This run uses the ASAP7 PDK with modified .lib files. The gates' delay, capacitance and power values were changed, so the results differ from those of the original ASAP7. The other PDK files (.lef, .gds, wire RC) are unchanged.

--- config.mk ---
export PLATFORM = asap7
export DESIGN_NAME = fifo_param
export DESIGN_NICKNAME = d
export VERILOG_FILES = /design/src/rtl/fifo_param.sv
export SDC_FILE = /design/constraint.sdc
export NUM_CORES = 1
export LEC_CHECK = 0
export ABC_AREA = 1
export BC_NLDM_LIB_FILES = /design/modified/asap7sc7p5t_AO_RVT_FF_nldm_211120.lib /design/modified/asap7sc7p5t_INVBUF_RVT_FF_nldm_220122.lib /design/modified/asap7sc7p5t_OA_RVT_FF_nldm_211120.lib /design/modified/asap7sc7p5t_SIMPLE_RVT_FF_nldm_211120.lib /design/modified/asap7sc7p5t_SEQ_RVT_FF_nldm_220123.lib
export BUFFER_PORTS_ARGS = -buffer_cell BUFx2_ASAP7_75t_R
export CAP_MARGIN = 20
export CORE_ASPECT_RATIO = 0.7
export CORE_MARGIN = 0.5
export CORE_UTILIZATION = 62
export CORNER = BC
export CTS_CLUSTER_SIZE = 16
export DETAILED_ROUTE_END_ITERATION = 7
export PLACE_DENSITY = 0.86
export SETUP_SLACK_MARGIN = 30.0
export SYNTH_ARGS = -nofsm -noshare
export SYNTH_HDL_FRONTEND = slang
export SYNTH_SLANG_ARGS = --single-unit
--- constraint.sdc ---
# times in ps, capacitances in fF
create_clock -name clk -period 178 [get_ports clk]
set_input_delay 35.6 -clock clk [delete_from_list [all_inputs] [get_ports clk]]
set_output_delay 35.6 -clock clk [all_outputs]
set_load 3 [all_outputs]
--- src/rtl/fifo_param.sv ---
// Single-clock FIFO with selectable registered or first-word-fall-through read,
// occupancy count, programmable almost flags and sticky overflow/underflow errors.
module fifo_param #(
    parameter int FIFO_WIDTH = 8,
    parameter int FIFO_DEPTH = 32,
    parameter int AF_THRESH  = 28,
    parameter int AE_THRESH  = 4,
    parameter int FWFT       = 0,
    localparam int AW        = $clog2(FIFO_DEPTH)
) (
    input  logic                  clk,
    input  logic                  rst,
    input  logic                  wr_en,
    input  logic [FIFO_WIDTH-1:0] data_in,
    input  logic                  rd_en,
    output logic [FIFO_WIDTH-1:0] data_out,
    output logic                  rd_valid,
    output logic                  empty,
    output logic                  full,
    output logic                  almost_empty,
    output logic                  almost_full,
    output logic [AW:0]           count,
    output logic [AW-1:0]         wrptr,
    output logic [AW-1:0]         rdptr,
    output logic                  overflow,
    output logic                  underflow,
    input  logic                  clr_err
);
    localparam logic [AW:0] DEPTH_C = FIFO_DEPTH[AW:0];
    localparam logic [AW:0] AF_C    = AF_THRESH[AW:0];
    localparam logic [AW:0] AE_C    = AE_THRESH[AW:0];

    // Handshake: a write is taken when wr_en & ~full, a read when rd_en & ~empty,
    // both judged on the flags before the edge; refused requests only set the
    // sticky error flags. data_out is meaningful exactly while rd_valid is high.
    logic [FIFO_WIDTH-1:0] mem [FIFO_DEPTH];
    logic                  wr_acc;
    logic                  rd_acc;

    assign wr_acc = wr_en & ~full;
    assign rd_acc = rd_en & ~empty;

    assign empty        = (count == '0);
    assign full         = (count == DEPTH_C);
    assign almost_empty = (count <= AE_C);
    assign almost_full  = (count >= AF_C);

    always_ff @(posedge clk) begin
        if (!rst && wr_acc) begin
            mem[wrptr] <= data_in;
        end
    end

    always_ff @(posedge clk) begin
        if (rst) begin
            wrptr     <= '0;
            rdptr     <= '0;
            count     <= '0;
            overflow  <= 1'b0;
            underflow <= 1'b0;
        end else begin
            if (wr_acc) begin
                wrptr <= wrptr + 1'b1;
            end
            if (rd_acc) begin
                rdptr <= rdptr + 1'b1;
            end
            case ({wr_acc, rd_acc})
                2'b10:   count <= count + 1'b1;
                2'b01:   count <= count - 1'b1;
                default: count <= count;
            endcase
            // A new error in the same cycle as clr_err survives the clear.
            overflow  <= (wr_en & full)  | (overflow  & ~clr_err);
            underflow <= (rd_en & empty) | (underflow & ~clr_err);
        end
    end

    generate
        if (FWFT != 0) begin : g_fwft
            assign data_out = mem[rdptr];
            assign rd_valid = ~empty;
        end else begin : g_registered
            logic [FIFO_WIDTH-1:0] dout_q;
            logic                  valid_q;

            always_ff @(posedge clk) begin
                if (rst) begin
                    dout_q  <= '0;
                    valid_q <= 1'b0;
                end else begin
                    valid_q <= rd_acc;
                    if (rd_acc) begin
                        dout_q <= mem[rdptr];
                    end
                end
            end

            assign data_out = dout_q;
            assign rd_valid = valid_q;
        end
    endgenerate
endmodule

--- asap7_excerpts/config.mk ---
# Some lines of asap7/config.mk
# The design's config.mk overrides what is set with ?=.
export DONT_USE_CELLS          = *x1p*_ASAP7* *xp*_ASAP7*
export DONT_USE_CELLS          += SDF* ICG*
export IO_PLACER_H             ?= M4
export IO_PLACER_V             ?= M5
export PLACE_DENSITY ?= 0.60
export MIN_ROUTING_LAYER       ?= M2
export MIN_CLK_ROUTING_LAYER   ?= M4
export MAX_ROUTING_LAYER       ?= M7
--- asap7_excerpts/tech.lef ---
# Some lines of asap7/lef/asap7_tech_1x_201209.lef
LAYER M1
  TYPE ROUTING ;
  DIRECTION VERTICAL ;
  PITCH 0.036 ;
  WIDTH 0.018 ;
END M1
LAYER M2
  TYPE ROUTING ;
  DIRECTION HORIZONTAL ;
  WIDTH 0.018 ;
  PITCH 0.045 0.036 ;
END M2
LAYER M3
  TYPE ROUTING ;
  DIRECTION VERTICAL ;
  PITCH 0.036 ;
  WIDTH 0.018 ;
END M3
LAYER M4
  TYPE ROUTING ;
  DIRECTION HORIZONTAL ;
  PITCH 0.048 ;
  WIDTH 0.024 ;
END M4
LAYER M5
  TYPE ROUTING ;
  DIRECTION VERTICAL ;
  PITCH 0.048 ;
  WIDTH 0.024 ;
END M5
LAYER M6
  TYPE ROUTING ;
  DIRECTION HORIZONTAL ;
  PITCH 0.064 ;
  WIDTH 0.032 ;
END M6
LAYER M7
  TYPE ROUTING ;
  DIRECTION VERTICAL ;
  PITCH 0.064 ;
  WIDTH 0.032 ;
  TYPE ROUTING ;
  DIRECTION VERTICAL ;
END M7
# Some lines of asap7/lef/asap7sc7p5t_28_R_1x_220121a.lef
SITE asap7sc7p5t
  CLASS CORE ;
  SIZE 0.054 BY 0.270 ;
END asap7sc7p5t
--- asap7_excerpts/setRC.tcl ---
# Some lines of asap7/setRC.tcl
# Resistance in kohm and capacitance in fF, per um of wire. Final timing uses extracted values instead.
set_layer_rc -layer M2 -resistance 4.62311E-02 -capacitance 1.84542E-01
set_layer_rc -layer M3 -resistance 3.63251E-02 -capacitance 1.53955E-01
set_layer_rc -layer M4 -resistance 2.03083E-02 -capacitance 1.89434E-01
set_layer_rc -layer M5 -resistance 1.93005E-02 -capacitance 1.71593E-01
set_layer_rc -layer M6 -resistance 1.18619E-02 -capacitance 1.76146E-01
set_layer_rc -layer M7 -resistance 1.25311E-02 -capacitance 1.47030E-01
set_wire_rc -signal -resistance 3.23151E-02 -capacitance 1.73323E-01
set_wire_rc -clock -resistance 5.13971E-02 -capacitance 1.44549E-01
--- asap7_excerpts/modified/cells.lib ---
/* modified .lib (not the original values) */
/* Excerpt of the modified library that the flow read. Cells: for some kinds of gate, the type with
   the most total area after synthesis of run 1. Some cells of the worst setup path after layout of
   run 1 are included. Some of that path's arcs have their delay table, with only the index points
   near the path's slews and loads. The other tables are samples, cut to their first index points.
   Units and nominal conditions, the same in each file, are given once. Everything else is left out.
   */
/* /design/modified/asap7sc7p5t_AO_RVT_FF_nldm_211120.lib (modified) */
library (asap7sc7p5t_AO_RVT_FF_nldm_211120) {
  delay_model : table_lookup;
  capacitive_load_unit (1,ff);
  leakage_power_unit : "1pW";
  time_unit : "1ps";
  voltage_unit : "1V";
  nom_voltage : 0.77;
  lu_table_template (delay_template_7x7_x1) {
    variable_1 : input_net_transition;
    variable_2 : total_output_net_capacitance;
  }
  power_lut_template (power_template_7x7_x1) {
    variable_1 : input_transition_time;
    variable_2 : total_output_net_capacitance;
  }
  cell (AO21x1_ASAP7_75t_R) {
    area : 0.08748;
    leakage_power () {
      value : 108.26;
    }
    pin (Y) {
      direction : output;
      function : "(A1 * A2) + (B)";
      max_capacitance : 46.08;
      timing () {
        related_pin : "A1";
        timing_sense : positive_unate;
        timing_type : combinational;
        cell_rise (delay_template_7x7_x1) {
          index_1 ("5, 10");
          index_2 ("0.72, 1.44");
          values ( \
            "7.50636, 8.89112", \
            "8.04084, 9.42786" \
          );
        }
      }
      internal_power () {
        related_pin : "B";
        when : "(!A1 * !A2)";
        rise_power (power_template_7x7_x1) {
          index_1 ("5, 10");
          index_2 ("0.72, 1.44, 2.88");
          values ( \
            "0.0784747, 0.0821665, 0.0853681", \
            "0.0747067, 0.0777445, 0.0810583" \
          );
        }
      }
    }
    pin (A1) {
      direction : input;
      capacitance : 0.74401;
      rise_capacitance : 0.74401;
      fall_capacitance : 0.733916;
    }
    pin (A2) {
      direction : input;
      capacitance : 0.761008;
      rise_capacitance : 0.761008;
      fall_capacitance : 0.760801;
    }
    pin (B) {
      direction : input;
      capacitance : 0.761356;
      rise_capacitance : 0.752182;
      fall_capacitance : 0.761356;
    }
  }
}
/* /design/modified/asap7sc7p5t_INVBUF_RVT_FF_nldm_220122.lib (modified) */
library (asap7sc7p5t_INVBUF_RVT_FF_nldm_211120) {
  lu_table_template (delay_template_7x7_x1) {
    variable_1 : input_net_transition;
    variable_2 : total_output_net_capacitance;
  }
  cell (BUFx2_ASAP7_75t_R) {
    area : 0.0729;
    leakage_power () {
      value : 155.692;
    }
    pin (Y) {
      direction : output;
      function : "A";
      max_capacitance : 92.16;
    }
    pin (A) {
      direction : input;
      capacitance : 0.565501;
      rise_capacitance : 0.565501;
      fall_capacitance : 0.565172;
    }
  }
  cell (BUFx3_ASAP7_75t_R) {
    area : 0.08748;
    pin (Y) {
      direction : output;
      function : "A";
      max_capacitance : 92.16;
      timing () {
        related_pin : "A";
        timing_sense : positive_unate;
        timing_type : combinational;
        cell_rise (delay_template_7x7_x1) {
          index_1 ("40, 80");
          index_2 ("2.88, 5.76");
          values ( \
            "10.9868, 12.5115", \
            "13.4461, 15.0118" \
          );
        }
      }
    }
    pin (A) {
      direction : input;
      capacitance : 0.679643;
      rise_capacitance : 0.679499;
      fall_capacitance : 0.679643;
    }
  }
  cell (BUFx4f_ASAP7_75t_R) {
    area : 0.11664;
    pin (Y) {
      direction : output;
      function : "A";
      max_capacitance : 184.32;
      timing () {
        related_pin : "A";
        timing_sense : positive_unate;
        timing_type : combinational;
        cell_rise (delay_template_7x7_x1) {
          index_1 ("10, 20");
          index_2 ("23.04, 46.08");
          values ( \
            "14.6126, 22.6171", \
            "15.9637, 23.9804" \
          );
        }
      }
    }
    pin (A) {
      direction : input;
      capacitance : 1.06815;
      rise_capacitance : 1.06815;
      fall_capacitance : 1.0676;
    }
  }
  cell (INVx1_ASAP7_75t_R) {
    area : 0.04374;
    leakage_power () {
      value : 47.9458;
    }
    pin (Y) {
      direction : output;
      function : "!A";
      max_capacitance : 46.08;
    }
    pin (A) {
      direction : input;
      capacitance : 0.615344;
      rise_capacitance : 0.61531;
      fall_capacitance : 0.615344;
    }
  }
  cell (INVx2_ASAP7_75t_R) {
    area : 0.05832;
    pin (Y) {
      direction : output;
      function : "!A";
      max_capacitance : 92.16;
      timing () {
        related_pin : "A";
        timing_sense : negative_unate;
        timing_type : combinational;
        cell_rise (delay_template_7x7_x1) {
          index_1 ("10, 20");
          index_2 ("2.88, 5.76");
          values ( \
            "4.6911, 6.78172", \
            "6.1946, 8.7114" \
          );
        }
      }
    }
    pin (A) {
      direction : input;
      capacitance : 1.1884;
      rise_capacitance : 1.18754;
      fall_capacitance : 1.1884;
    }
  }
}
/* /design/modified/asap7sc7p5t_OA_RVT_FF_nldm_211120.lib (modified) */
library (asap7sc7p5t_OA_RVT_FF_nldm_211120) {
  lu_table_template (delay_template_7x7_x1) {
    variable_1 : input_net_transition;
    variable_2 : total_output_net_capacitance;
  }
  cell (OAI22x1_ASAP7_75t_R) {
    area : 0.1458;
    leakage_power () {
      value : 102.066;
    }
    pin (Y) {
      direction : output;
      function : "(!A1 * !A2) + (!B1 * !B2)";
      max_capacitance : 46.08;
      timing () {
        related_pin : "A1";
        timing_sense : negative_unate;
        timing_type : combinational;
        cell_rise (delay_template_7x7_x1) {
          index_1 ("5, 10");
          index_2 ("0.72, 1.44");
          values ( \
            "3.85564, 4.88588", \
            "4.42503, 5.45225" \
          );
        }
      }
    }
    pin (A1) {
      direction : input;
      capacitance : 1.05392;
      rise_capacitance : 1.03954;
      fall_capacitance : 1.05392;
    }
    pin (A2) {
      direction : input;
      capacitance : 1.17497;
      rise_capacitance : 1.17497;
      fall_capacitance : 1.17412;
    }
    pin (B1) {
      direction : input;
      capacitance : 0.971863;
      rise_capacitance : 0.970649;
      fall_capacitance : 0.971863;
    }
    pin (B2) {
      direction : input;
      capacitance : 1.09935;
      rise_capacitance : 1.09935;
      fall_capacitance : 1.08487;
    }
  }
}
/* /design/modified/asap7sc7p5t_SIMPLE_RVT_FF_nldm_211120.lib (modified) */
library (asap7sc7p5t_SIMPLE_RVT_FF_nldm_250407) {
  lu_table_template (delay_template_7x7) {
    variable_1 : input_net_transition;
    variable_2 : total_output_net_capacitance;
  }
  power_lut_template (power_template_7x7) {
    variable_1 : input_transition_time;
    variable_2 : total_output_net_capacitance;
  }
  cell (AND3x1_ASAP7_75t_R) {
    area : 0.08748;
    cell_leakage_power : 54.81;
    leakage_power () {
      value : 54.81;
    }
    pin (Y) {
      direction : output;
      function : "(A * B * C)";
      max_capacitance : 46.08;
      timing () {
        related_pin : "A";
        timing_sense : positive_unate;
        timing_type : combinational;
        cell_rise (delay_template_7x7) {
          index_1 ("5, 10, 20");
          index_2 ("0.72, 1.44, 2.88");
          values ( \
            "8.49823, 9.87941, 12.2379", \
            "9.17573, 10.5492, 12.904", \
            "10.5187, 11.8994, 14.2616" \
          );
        }
      }
    }
    pin (A) {
      direction : input;
      capacitance : 0.58799;
      rise_capacitance : 0.58718;
      fall_capacitance : 0.58799;
    }
    pin (B) {
      direction : input;
      capacitance : 0.551202;
      rise_capacitance : 0.551202;
      fall_capacitance : 0.541148;
    }
    pin (C) {
      direction : input;
      capacitance : 0.580875;
      rise_capacitance : 0.580875;
      fall_capacitance : 0.57013;
    }
  }
  cell (FAx1_ASAP7_75t_R) {
    area : 0.20412;
    cell_leakage_power : 238.505;
    leakage_power () {
      value : 238.505;
    }
    pin (CON) {
      direction : output;
      function : "(!A * !B) + (!A * !CI) + (!B * !CI)";
      max_capacitance : 46.08;
      timing () {
        related_pin : "A";
        timing_sense : negative_unate;
        timing_type : combinational;
        cell_rise (delay_template_7x7) {
          index_1 ("5, 10");
          index_2 ("0.72, 1.44");
          values ( \
            "9.12997, 11.5869", \
            "10.0103, 12.4755" \
          );
        }
      }
    }
    pin (SN) {
      direction : output;
      function : "(A * B * !CI) + (A * !B * CI) + (!A * B * CI) + (!A * !B * !CI)";
      max_capacitance : 46.08;
    }
    pin (A) {
      direction : input;
      capacitance : 2.12501;
      rise_capacitance : 2.12501;
      fall_capacitance : 2.12306;
    }
    pin (B) {
      direction : input;
      capacitance : 2.33166;
      rise_capacitance : 2.32826;
      fall_capacitance : 2.33166;
    }
    pin (CI) {
      direction : input;
      capacitance : 1.71734;
      rise_capacitance : 1.715;
      fall_capacitance : 1.71734;
    }
  }
  cell (NAND2x1_ASAP7_75t_R) {
    area : 0.08748;
    cell_leakage_power : 91.2785;
    leakage_power () {
      value : 91.2785;
    }
    pin (Y) {
      direction : output;
      function : "(!A) + (!B)";
      max_capacitance : 46.08;
      timing () {
        related_pin : "A";
        timing_sense : negative_unate;
        timing_type : combinational;
        cell_rise (delay_template_7x7) {
          index_1 ("5, 10");
          index_2 ("0.72, 1.44, 2.88");
          values ( \
            "6.04885, 7.61062, 10.6465", \
            "7.3273, 8.8984, 11.9549" \
          );
        }
      }
    }
    pin (A) {
      direction : input;
      capacitance : 1.30557;
      rise_capacitance : 1.30557;
      fall_capacitance : 1.26483;
    }
    pin (B) {
      direction : input;
      capacitance : 1.30747;
      rise_capacitance : 1.30552;
      fall_capacitance : 1.30747;
    }
  }
  cell (NOR2x1_ASAP7_75t_R) {
    area : 0.08748;
    cell_leakage_power : 83.0299;
    leakage_power () {
      value : 83.0299;
    }
    pin (Y) {
      direction : output;
      function : "(!A * !B)";
      max_capacitance : 46.08;
      timing () {
        related_pin : "A";
        timing_sense : negative_unate;
        timing_type : combinational;
        cell_rise (delay_template_7x7) {
          index_1 ("5, 10");
          index_2 ("0.72, 1.44, 2.88");
          values ( \
            "4.94239, 6.31843, 9.00979", \
            "5.83015, 7.25011, 9.95494" \
          );
        }
      }
      internal_power () {
        related_pin : "B";
        rise_power (power_template_7x7) {
          index_1 ("5, 10");
          index_2 ("0.72, 1.44, 2.88");
          values ( \
            "0.326355, 0.333897, 0.339963", \
            "0.31797, 0.324224, 0.332467" \
          );
        }
      }
    }
    pin (A) {
      direction : input;
      capacitance : 1.29643;
      rise_capacitance : 1.25277;
      fall_capacitance : 1.29643;
    }
    pin (B) {
      direction : input;
      capacitance : 1.31399;
      rise_capacitance : 1.31399;
      fall_capacitance : 1.31165;
    }
  }
  cell (OR5x1_ASAP7_75t_R) {
    area : 0.11664;
    cell_leakage_power : 55.0566;
    leakage_power () {
      value : 55.0566;
    }
    pin (Y) {
      direction : output;
      function : "(A) + (B) + (C) + (D) + (E)";
      max_capacitance : 46.08;
      timing () {
        related_pin : "A";
        timing_sense : positive_unate;
        timing_type : combinational;
        cell_rise (delay_template_7x7) {
          index_1 ("5, 10");
          index_2 ("0.72, 1.44");
          values ( \
            "8.98761, 10.5934", \
            "10.1265, 11.732" \
          );
        }
      }
    }
    pin (A) {
      direction : input;
      capacitance : 0.669461;
      rise_capacitance : 0.669461;
      fall_capacitance : 0.667214;
    }
    pin (B) {
      direction : input;
      capacitance : 0.616524;
      rise_capacitance : 0.603079;
      fall_capacitance : 0.616524;
    }
    pin (C) {
      direction : input;
      capacitance : 0.614159;
      rise_capacitance : 0.600062;
      fall_capacitance : 0.614159;
    }
    pin (D) {
      direction : input;
      capacitance : 0.614638;
      rise_capacitance : 0.599446;
      fall_capacitance : 0.614638;
    }
    pin (E) {
      direction : input;
      capacitance : 0.662746;
      rise_capacitance : 0.646586;
      fall_capacitance : 0.662746;
    }
  }
  cell (XOR2x2_ASAP7_75t_R) {
    area : 0.16038;
    cell_leakage_power : 148.257;
    leakage_power () {
      value : 148.257;
    }
    pin (Y) {
      direction : output;
      function : "(A * !B) + (!A * B)";
      max_capacitance : 92.16;
      timing () {
        related_pin : "A";
        timing_sense : non_unate;
        timing_type : combinational;
        cell_rise (delay_template_7x7) {
          index_1 ("5, 10, 20");
          index_2 ("1.44, 2.88");
          values ( \
            "15.0214, 16.7025", \
            "15.9756, 17.6594", \
            "17.635, 19.3203" \
          );
        }
      }
    }
    pin (A) {
      direction : input;
      capacitance : 1.04562;
      rise_capacitance : 0.964655;
      fall_capacitance : 1.04562;
    }
    pin (B) {
      direction : input;
      capacitance : 1.13583;
      rise_capacitance : 1.13583;
      fall_capacitance : 1.12896;
    }
  }
}
/* /design/modified/asap7sc7p5t_SEQ_RVT_FF_nldm_220123.lib (modified) */
library (asap7sc7p5t_SEQ_RVT_FF_nldm_220123) {
  lu_table_template (delay_template_7x7) {
    variable_1 : input_net_transition;
    variable_2 : total_output_net_capacitance;
  }
  power_lut_template (passive_power_template_7x1) {
    variable_1 : input_transition_time;
  }
  cell (DFFHQNx1_ASAP7_75t_R) {
    area : 0.2916;
    leakage_power () {
      value : 206.456;
    }
    pin (QN) {
      direction : output;
      function : "IQN";
      max_capacitance : 46.08;
    }
    pin (CLK) {
      direction : input;
      capacitance : 0.631632;
      rise_capacitance : 0.626113;
      fall_capacitance : 0.631632;
      internal_power () {
        when : "(!D * !QN)";
        fall_power (passive_power_template_7x1) {
          index_1 ("5, 10");
          values ( \
            "0.430663, 0.427187" \
          );
        }
      }
    }
    pin (D) {
      direction : input;
      capacitance : 0.751833;
      rise_capacitance : 0.751833;
      fall_capacitance : 0.7493;
    }
    ff (IQN,IQNN) {
      clocked_on : "CLK";
      next_state : "!D";
    }
  }
  cell (DFFHQNx2_ASAP7_75t_R) {
    area : 0.30618;
    pin (QN) {
      direction : output;
      function : "IQN";
      max_capacitance : 92.16;
      timing () {
        related_pin : "CLK";
        timing_sense : non_unate;
        timing_type : rising_edge;
        cell_fall (delay_template_7x7) {
          index_1 ("5, 10, 20");
          index_2 ("2.88, 5.76, 11.52");
          values ( \
            "30.7961, 35.3615, 42.2149", \
            "31.8761, 36.4428, 43.2962", \
            "33.7896, 38.3558, 45.2096" \
          );
        }
      }
    }
    pin (CLK) {
      direction : input;
      capacitance : 0.63157;
      rise_capacitance : 0.626072;
      fall_capacitance : 0.63157;
    }
    pin (D) {
      direction : input;
      capacitance : 0.752079;
      rise_capacitance : 0.752079;
      fall_capacitance : 0.749513;
    }
    ff (IQN,IQNN) {
      clocked_on : "CLK";
      next_state : "!D";
    }
  }
}
# results with the modified .lib
### The excerpt's cells in the synthesized netlist of run 1

Cells by type
* DFFHQNx1: count 283, total area 82.523 µm²
* AO21x1: count 592, total area 51.788 µm²
* NOR2x1: count 240, total area 20.995 µm²
* BUFx2: count 84, total area 6.124 µm²
* AND3x1: count 51, total area 4.461 µm²
* INVx1: count 94, total area 4.112 µm²
* NAND2x1: count 18, total area 1.575 µm²
* BUFx3: count 15, total area 1.312 µm²
* OAI22x1: count 9, total area 1.312 µm²
* XOR2x2: count 8, total area 1.283 µm²
* BUFx4f: count 7, total area 0.816 µm²
* FAx1: count 1, total area 0.204 µm²
* INVx2: count 3, total area 0.175 µm²
* OR5x1: count 1, total area 0.117 µm²
* other types (14): count 142, total area 19.231 µm²
* total: count 1548, total area 196.028 µm²

### Cell delays on the worst setup path of the routed design of run 1

With extracted wires. A load is pins plus wire; the timer also models wire resistance, so a delay can differ from the table's value at that load.

* kind: flip-flop to output port
* launch clock arrival: 35.1 ps

Arc by arc
* DFFHQNx2: pins CLK -> QN, transitions rise -> fall, input wire delay 0.0 ps, input transition 6.4 ps, load capacitance 3.56 fF, cell delay 32.0 ps
* INVx2: pins A -> Y, transitions fall -> rise, input wire delay 0.6 ps, input transition 16.5 ps, load capacitance 5.17 fF, cell delay 7.3 ps
* BUFx4f: pins A -> Y, transitions rise -> rise, input wire delay 0.4 ps, input transition 10.9 ps, load capacitance 29.87 fF, cell delay 10.0 ps
* BUFx3: pins A -> Y, transitions rise -> rise, input wire delay 14.0 ps, input transition 48.3 ps, load capacitance 3.13 fF, cell delay 11.6 ps

* data arrival time: 111.2 ps
* data required time: 142.4 ps
* slack: 31.2 ps

# results with the modified .lib
==> results of run 1 <==
==> stage by stage <==
step	worst slack, ps	cells
after detailed placement	31.8	1578
after CTS	30.8	1633
after global placement	33.8	1578
after floorplan	40.7	1548
after global routing	29.4	1633
final	31.2	1633
==> report_power, final <==
group,internal [mW],switching (mW)
combinational,0.735,1.32
sequential,1.70,0.204
clock,0.554,0.932
==> synth_stat cells <==
master and count:
AO21x1 592, BUFx2 84, INVx2 3, AOI21x1 13
XOR2x1 1, NAND2x1 18, OA211x2 2, XOR2x2 8
OA21x2 5, OAI22x1 9, NOR2x2 1, BUFx4f 7
BUFx3 15, BUFx6f 23, BUFx12f 18, NOR2x1 240
AND2x2 21, AND2x4 12, AND3x2 3, DFFHQNx1 283
INVx1 94, AOI221x1 1, AND3x1 51, OR5x1 1
AO21x2 29, FAx1 1, OAI21x1 8, AO32x1 5
==> placed cells by master (no fill, tap or decap) <==
cell type,count
AND2x4,17
BUFx4,5
AOI221x1,1
NOR2x2,1
BUFx2,42
INVx2,6
OAI22x1,9
AND3x4,1
AOI21x1,13
AND2x2,16
INVx1,106
BUFx6f,5
OA21x2,5
XOR2x1,1
AO32x1,5
AND3x1,50
AO21x1,592
AND3x2,3
AO21x2,29
OAI21x1,8
DFFHQNx2,2
DFFHQNx1,281
OA211x2,2
BUFx8,32
OR5x1,1
FAx1,1
XOR2x2,8
BUFx4f,1
BUFx3,24
NAND2x1,18
NOR2x1,240
==> what timing repair did <==
item	in CTS	in global routing
pin swaps	0	1
endpoints found under the setup margin	4	50
hold buffers	0	0
resized for setup	5	16
setup buffers	2	0
==> final cells by class <==
| class | count | area, µm² |
|---|---|---|
| clock buffers | 38 | 6.25 |
| clock inverters | 15 | 0.656 |
| fillers | 1473 | 113 |
| inverters | 97 | 4.33 |
| multi-input cells | 1021 | 93.3 |
| flip-flops and latches | 283 | 82.6 |
| well taps | 108 | 3.15 |
| repair buffers | 71 | 5.86 |
==> worst register-to-register path, delay by kind of cell, from the launching register on <==
family / cells / stage delay, ps
compound gates: 6 / 73
buf+inv: 2 / 24
flops: 1 / 32
simple gates: 1 / 9
==> logic make-up (layout without fill, tap and decap cells) <==
kind of cell	Yosys count	count (layout)
compound gates	664	664
xor+xnor	9	9
fa+ha+maj	1	1
buf+inv	244	221
flops	283	283
simple gates	347	347
==> final timing paths <==
path | to | slack [ps] | depth (start not counted)
setup / recovery | rdptr[0] | 31 | 3
hold / removal | overflow$_SDFF_PP0_ | 15 | 4
setup reg to reg | data_out[5]$_SDFFE_PP0P_ | 32 | 9
hold reg to reg | mem[12][3]$_DFFE_PP_ | 28 | 2
==> per-layer routing <==
layer	GRT usage [%]	wire, µm
M2	33.1	1440
M3	24.0	1680
M4	4.08	596
M5	1.99	70
M6	0	0
M7	0	0
==> sequential cells by signal, indices dropped and copies added (netlist names) <==
register,flops
mem,256
data_out,8
count,6
rdptr,5
wrptr,5
overflow,1
rd_valid,1
underflow,1
==> flow_summary_export.csv, run 1 <==
group,metric,value,unit
drt,vias,13126,
die,die_area,353,µm²
die,die_w,22.3,µm
synth,yosysTopAreaCell,"DFFHQNx1",
timing,max_slew_margin,74.0,%
synth,synthXorXnorAreaFrac,0.744,%
timing,setup_viol,0,
worst_hold_path,worstHoldStart,"wr_en",
placement,postPlaceCellArea,188,µm²
synth,synth_compound_area_share,30.6,%
drt,routedWlPerCell,2.32,µm
drt,drc_errors,0,
synth,syn_area,196,µm²
power_and_ir_drop,ir_drop,16.5,mV
die,initial_core_util,63.5,%
finish,nets,1523,
timing,holdWs,15.3,ps
drt,wirelength,3780,µm
finish,area_delta_synth_final,0.0372,%
drt,viasPerCell,8.04,
critical_path,crit_path_end_kind,"output port",
critical_path,path_buf_inv,3,
drt,dr.pass1.iters,4,
critical_path,path_cells,"INVx2, BUFx4f, BUFx3",
cts,cts_sinks,283,
synth,postSynthCellCount,1548,
global_routing,grt_pass1_vias,11608,
critical_path,worstPathArrival,111,ps
drt,ant_nets,0,
synth,synthTopCellsByArea,"DFFHQNx1 (42%), AO21x1 (26%), NOR2x1 (11%)",
synth,yosys.area_share.simple,15.9,%
placement,place_congestion,0.573,
finish,num_antenna_cells,0,
critical_path,crit_path_start,"rdptr[0]$_SDFFE_PP0P_",
timing,rsz0062_at_grt,"yes",
drt,drt_iter0_drc,338,
critical_path,crit_family,"flip-flops",
global_routing,grt_pass1_wl,5910,µm
synth,synth_comb_area_leader,"compound AO/OA/AOI/OAI gates",
cts,clk_latency,36,ps
die,ios,44,
timing,fin_crit_sh,82.4,%
finish,final_cell_area,196,µm²
power_and_ir_drop,p_total,5.44,mW
timing,drv_slew,0,
synth,synthAdderAreaFrac,0.104,%
critical_path,cp-start-kind,"flop",
synth,synth.distinct_cells,28,
die,rows,54,
cts,cts_root_buf,"BUFx4",
global_routing,grt_max_degree,53,
worst_hold_path,hold_path.class,"in -> reg",
global_routing,overflow,0,
finish,final_util,63.5,%
cts,htreeDepth,2,
synth,netlist.area_leader.share,42.1,%
synth,ys_warn_count,1,
cts,path_clk_slew,7,ps
timing,min_period,147,ps
timing,timing.final.hold_violations,0,
cts,cts_max_path_buffers,3,
placement,io_buffers,43,
finish,drive_gt1_share,13.0,%
global_routing,grt_usage,12.9,%
synth,ys_seq_area_share,42.1,%
power_and_ir_drop,power_density,27700,mW/mm²
critical_path,crit_path_top_delay_cell,"DFFHQNx2",
placement,dpl.hpwl,2410,µm
synth,syn_nets,1562,
die,core_region_area,309,µm²
power_and_ir_drop,p_leak,181,nW
critical_path,crit_required,142,ps
cts,cts_tree,"built",
synth,yosys_register_bits,283,
cts,cts_buffers,35,
timing,skew,3.53,ps
run_status,status,"complete, no violations",
critical_path,r2r-start,"rdptr[0]$_SDFFE_PP0P_",
timing,finalSetupTns,0,ps
critical_path,critPathMaxFanout,31,
critical_path,slowest_delay,32,ps
run,max_cap_violations,0,
timing,fmax,6810,MHz
synth,syn_area_per_cell,0.127,µm²
die,dieHeight,15.9,µm
timing,worst_slew_pin_slew,83.2,ps
critical_path,crit_type,"reg -> out",
Note: power is estimated with default switching activity, not from simulation.
==> run 2, diff against run 1 <==
Settings changed: ABC_AREA 1 to 0.
Clock period 178 ps to 140 ps, I/O delays scaled along.
# results with the modified .lib
==> flow_summary_export.csv, run 2 <==
group,metric,value,unit
synth,synthXorXnorAreaFrac,0.502,%
synth,synth-async-reset-ratio,0,%
finish,final_cells,1900,
synth,synth.most_common_cell,"DFFHQNx1",
synth,synth_comb_area_leader,"compound AO/OA/AOI/OAI gates",
synth,synth.distinct_cells,36,
run_status,status,"complete, but fails checks",
cts,cts_sinks,283,
drt,routedWlPerCell,3.19,µm
placement,io_buffers,43,
placement,place_congestion,0.583,
finish,largest_reg_flops,256,
critical_path,crit_path_end_kind,"flop",
critical_path,worstPathArrival,169,ps
synth,syn_area_per_cell,0.126,µm²
finish,final_util,81.6,%
synth,ys_seq_area_share,42.4,%
drt,ant_nets,0,
synth,yosys_register_bits,283,
synth,syn_area,195,µm²
die,ios,44,
drt,drt_iter0_drc,460,
die,initial_core_util,63.2,%
critical_path,path_cells,"AND5x2, NAND2x2, AO21x2, INVx3, FAx1, INVx1, AND4x1, AO21x1, XNOR2x2, AND2x2",
global_routing,overflow,0,
timing,max_slew_margin,72.5,%
critical_path,cp-start-kind,"flop",
cts,clk_latency,37,ps
finish,final_cell_mix,"DFFHQNx1 (278), AO21x1 (261), NOR2x2 (185)",
global_routing,grt_pass1_vias,13978,
drt,wirelength,6060,µm
power_and_ir_drop,p_leak,308,nW
timing,min_period,141,ps
timing,setup_viol,4,
timing,finalWorstSetupSlack,-0.683,ps
global_routing,grt_usage,18.5,%
worst_hold_path,hold_path.class,"in -> reg",
placement,placed_cells,1622,
timing,holdWs,5.79,ps
finish,area_delta_synth_final,29.1,%
critical_path,crit_type,"reg -> reg",
synth,yosys.area_share.simple,21.6,%
synth,synthTopCellsByArea,"DFFHQNx1 (42%), AO21x1 (12%), NOR2x1 (9.0%)",
die,core_region_area,308,µm²
timing,fmax,7110,MHz
synth,netlist.area_leader.share,42.4,%
finish,top_register,"mem",
synth,synth_compound_area_share,25.0,%
run,max_cap_violations,0,
die,die_w,22.2,µm
critical_path,crit_path_top_delay_cell,"DFFHQNx1",
timing,drv_slew,0,
cts,path_clk_slew,9,ps
power_and_ir_drop,power_density,31300,mW/mm²
global_routing,grt_pass1_wl,7940,µm
synth,syn_nets,1560,
synth,synth_common_cells,"DFFHQNx1 (283), AO21x1 (262), NOR2x1 (200)",
finish,num_antenna_cells,0,
timing,worst_slew_pin_slew,87.9,ps
timing,rsz0062_at_grt,"yes",
die,dieHeight,15.8,µm
finish,layout_commonest_cell,"DFFHQNx1",
die,rows,54,
synth,synthAdderAreaFrac,0.105,%
critical_path,crit_required,168,ps
cts,cts_tree,"built",
drt,drc_errors,0,
critical_path,slowest_delay,30,ps
cts,cts_root_buf,"BUFx4",
placement,dpl.hpwl,2640,µm
cts,htreeDepth,2,
synth,postSynthCellCount,1546,
cts,cts_buffers,35,
critical_path,critPathMaxFanout,3,
global_routing,grt_max_degree,33,
power_and_ir_drop,ir_drop,17.5,mV
timing,fin_crit_sh,100,%
die,die_area,351,µm²
critical_path,path_buf_inv,2,
finish,drive_gt1_share,48.7,%
synth,yosysTopAreaCell,"DFFHQNx1",
synth,ys.flop_type,"DFFHQNx1",
drt,vias,16418,
cts,cts_max_path_buffers,3,
drt,viasPerCell,8.64,
timing,timing.final.hold_violations,0,
synth,ys_warn_count,1,
run_status,violations,"setup timing",
critical_path,crit_family,"simple AND/OR/NAND/NOR gates",
drt,dr.pass1.iters,4,
timing,skew,4.06,ps
finish,nets,1785,
-- run 2: cell count changes after synthesis, sizes merged, moves of 8 or more --
cell / change
OAI22: -9
AOI21: -12
AO222: +8
NAND2: +138
AO21: -355
OA21: +62
AND3: -37
XOR2: -9
INV: +65
NOR2: -41
OR4: +38
OA211: +136
-- run 2: cell families after synthesis --
family	Yosys count
XOR/XNOR	6
adder cells (fa/ha/maj)	1
AO/OA/AOI/OAI	487
buffers and inverters	302
AND/OR/NAND/NOR	467
flip-flops	283
-- run 2: layer usage --
layer  global-route usage (%)  wire length [µm]  vias to the layer above
M1                          -                 -                     5602
M2                       43.6              1720                     8656
M3                       35.4              2930                     1935
M4                       8.30              1230                      215
M5                       3.23               175                       10
M6                          0                 6                        0
M7                          0                 0                        -
-- run 2: repair_timing --
| item | in CTS | in global routing |
|---|---|---|
| resized for setup | 404 | 150 |
| setup buffers | 98 | 72 |
| pin swaps | 70 | 62 |
| endpoints found under the setup margin | 293 | 305 |
| gates cloned | 47 | 2 |
| endpoints found under the hold margin | 1 | 0 |
| hold buffers | 1 | 0 |
-- run 2: final cells by class --
cell class / instances / area (µm²)
multi-input cells: 983 / 109
repair buffers: 305 / 40.5
clock buffers: 46 / 7.42
clock inverters: 12 / 0.554
repair inverters: 1 / 0.0729
inverters: 162 / 7.68
fillers: 967 / 56.8
flip-flops and latches: 283 / 82.6
well taps: 108 / 3.15
-- run 2: metrics by stage --
step	cell area [µm²]	total power [mW]	setup TNS (ps)	setup slack, ps
2_1_floorplan	201	4.24	-29.5	-15.3
3_3_place_gp	196	4.62	0	6.98
3_5_place_dp	196	4.64	0	6.61
4_1_cts	238	7.43	0	6.48
5_1_grt	251	7.97	-6.63	-2.69
6_report	251	7.87	-1.19	-0.683
-- run 2: final timing paths --
path	startpoint	to	slack [ps]	cells past startpoint
hold reg to reg	mem[2][7]$_DFFE_PP_	mem[2][7]$_DFFE_PP_	32	2
setup / recovery	count[4]$_SDFFE_PP0P_	count[2]$_SDFFE_PP0P_	-0.7	10
setup reg to reg	count[4]$_SDFFE_PP0P_	count[2]$_SDFFE_PP0P_	-0.7	10
hold / removal	clr_err	underflow$_SDFF_PP0_	6	4
-- run 2: report_power, final --
part	switching, mW	internal, mW
clock network	1.29	0.821
logic	2.00	1.46
registers	0.228	2.08
total	3.51	4.36
-- run 2: worst register-to-register path: stages (launching register included) --
cell and delay, ps:
DFFHQNx1 30, AND5x2 17, NAND2x2 8, AO21x2 13
INVx3 4, FAx1 10, INVx1 7, AND4x1 12
AO21x1 9, XNOR2x2 14, AND2x2 8
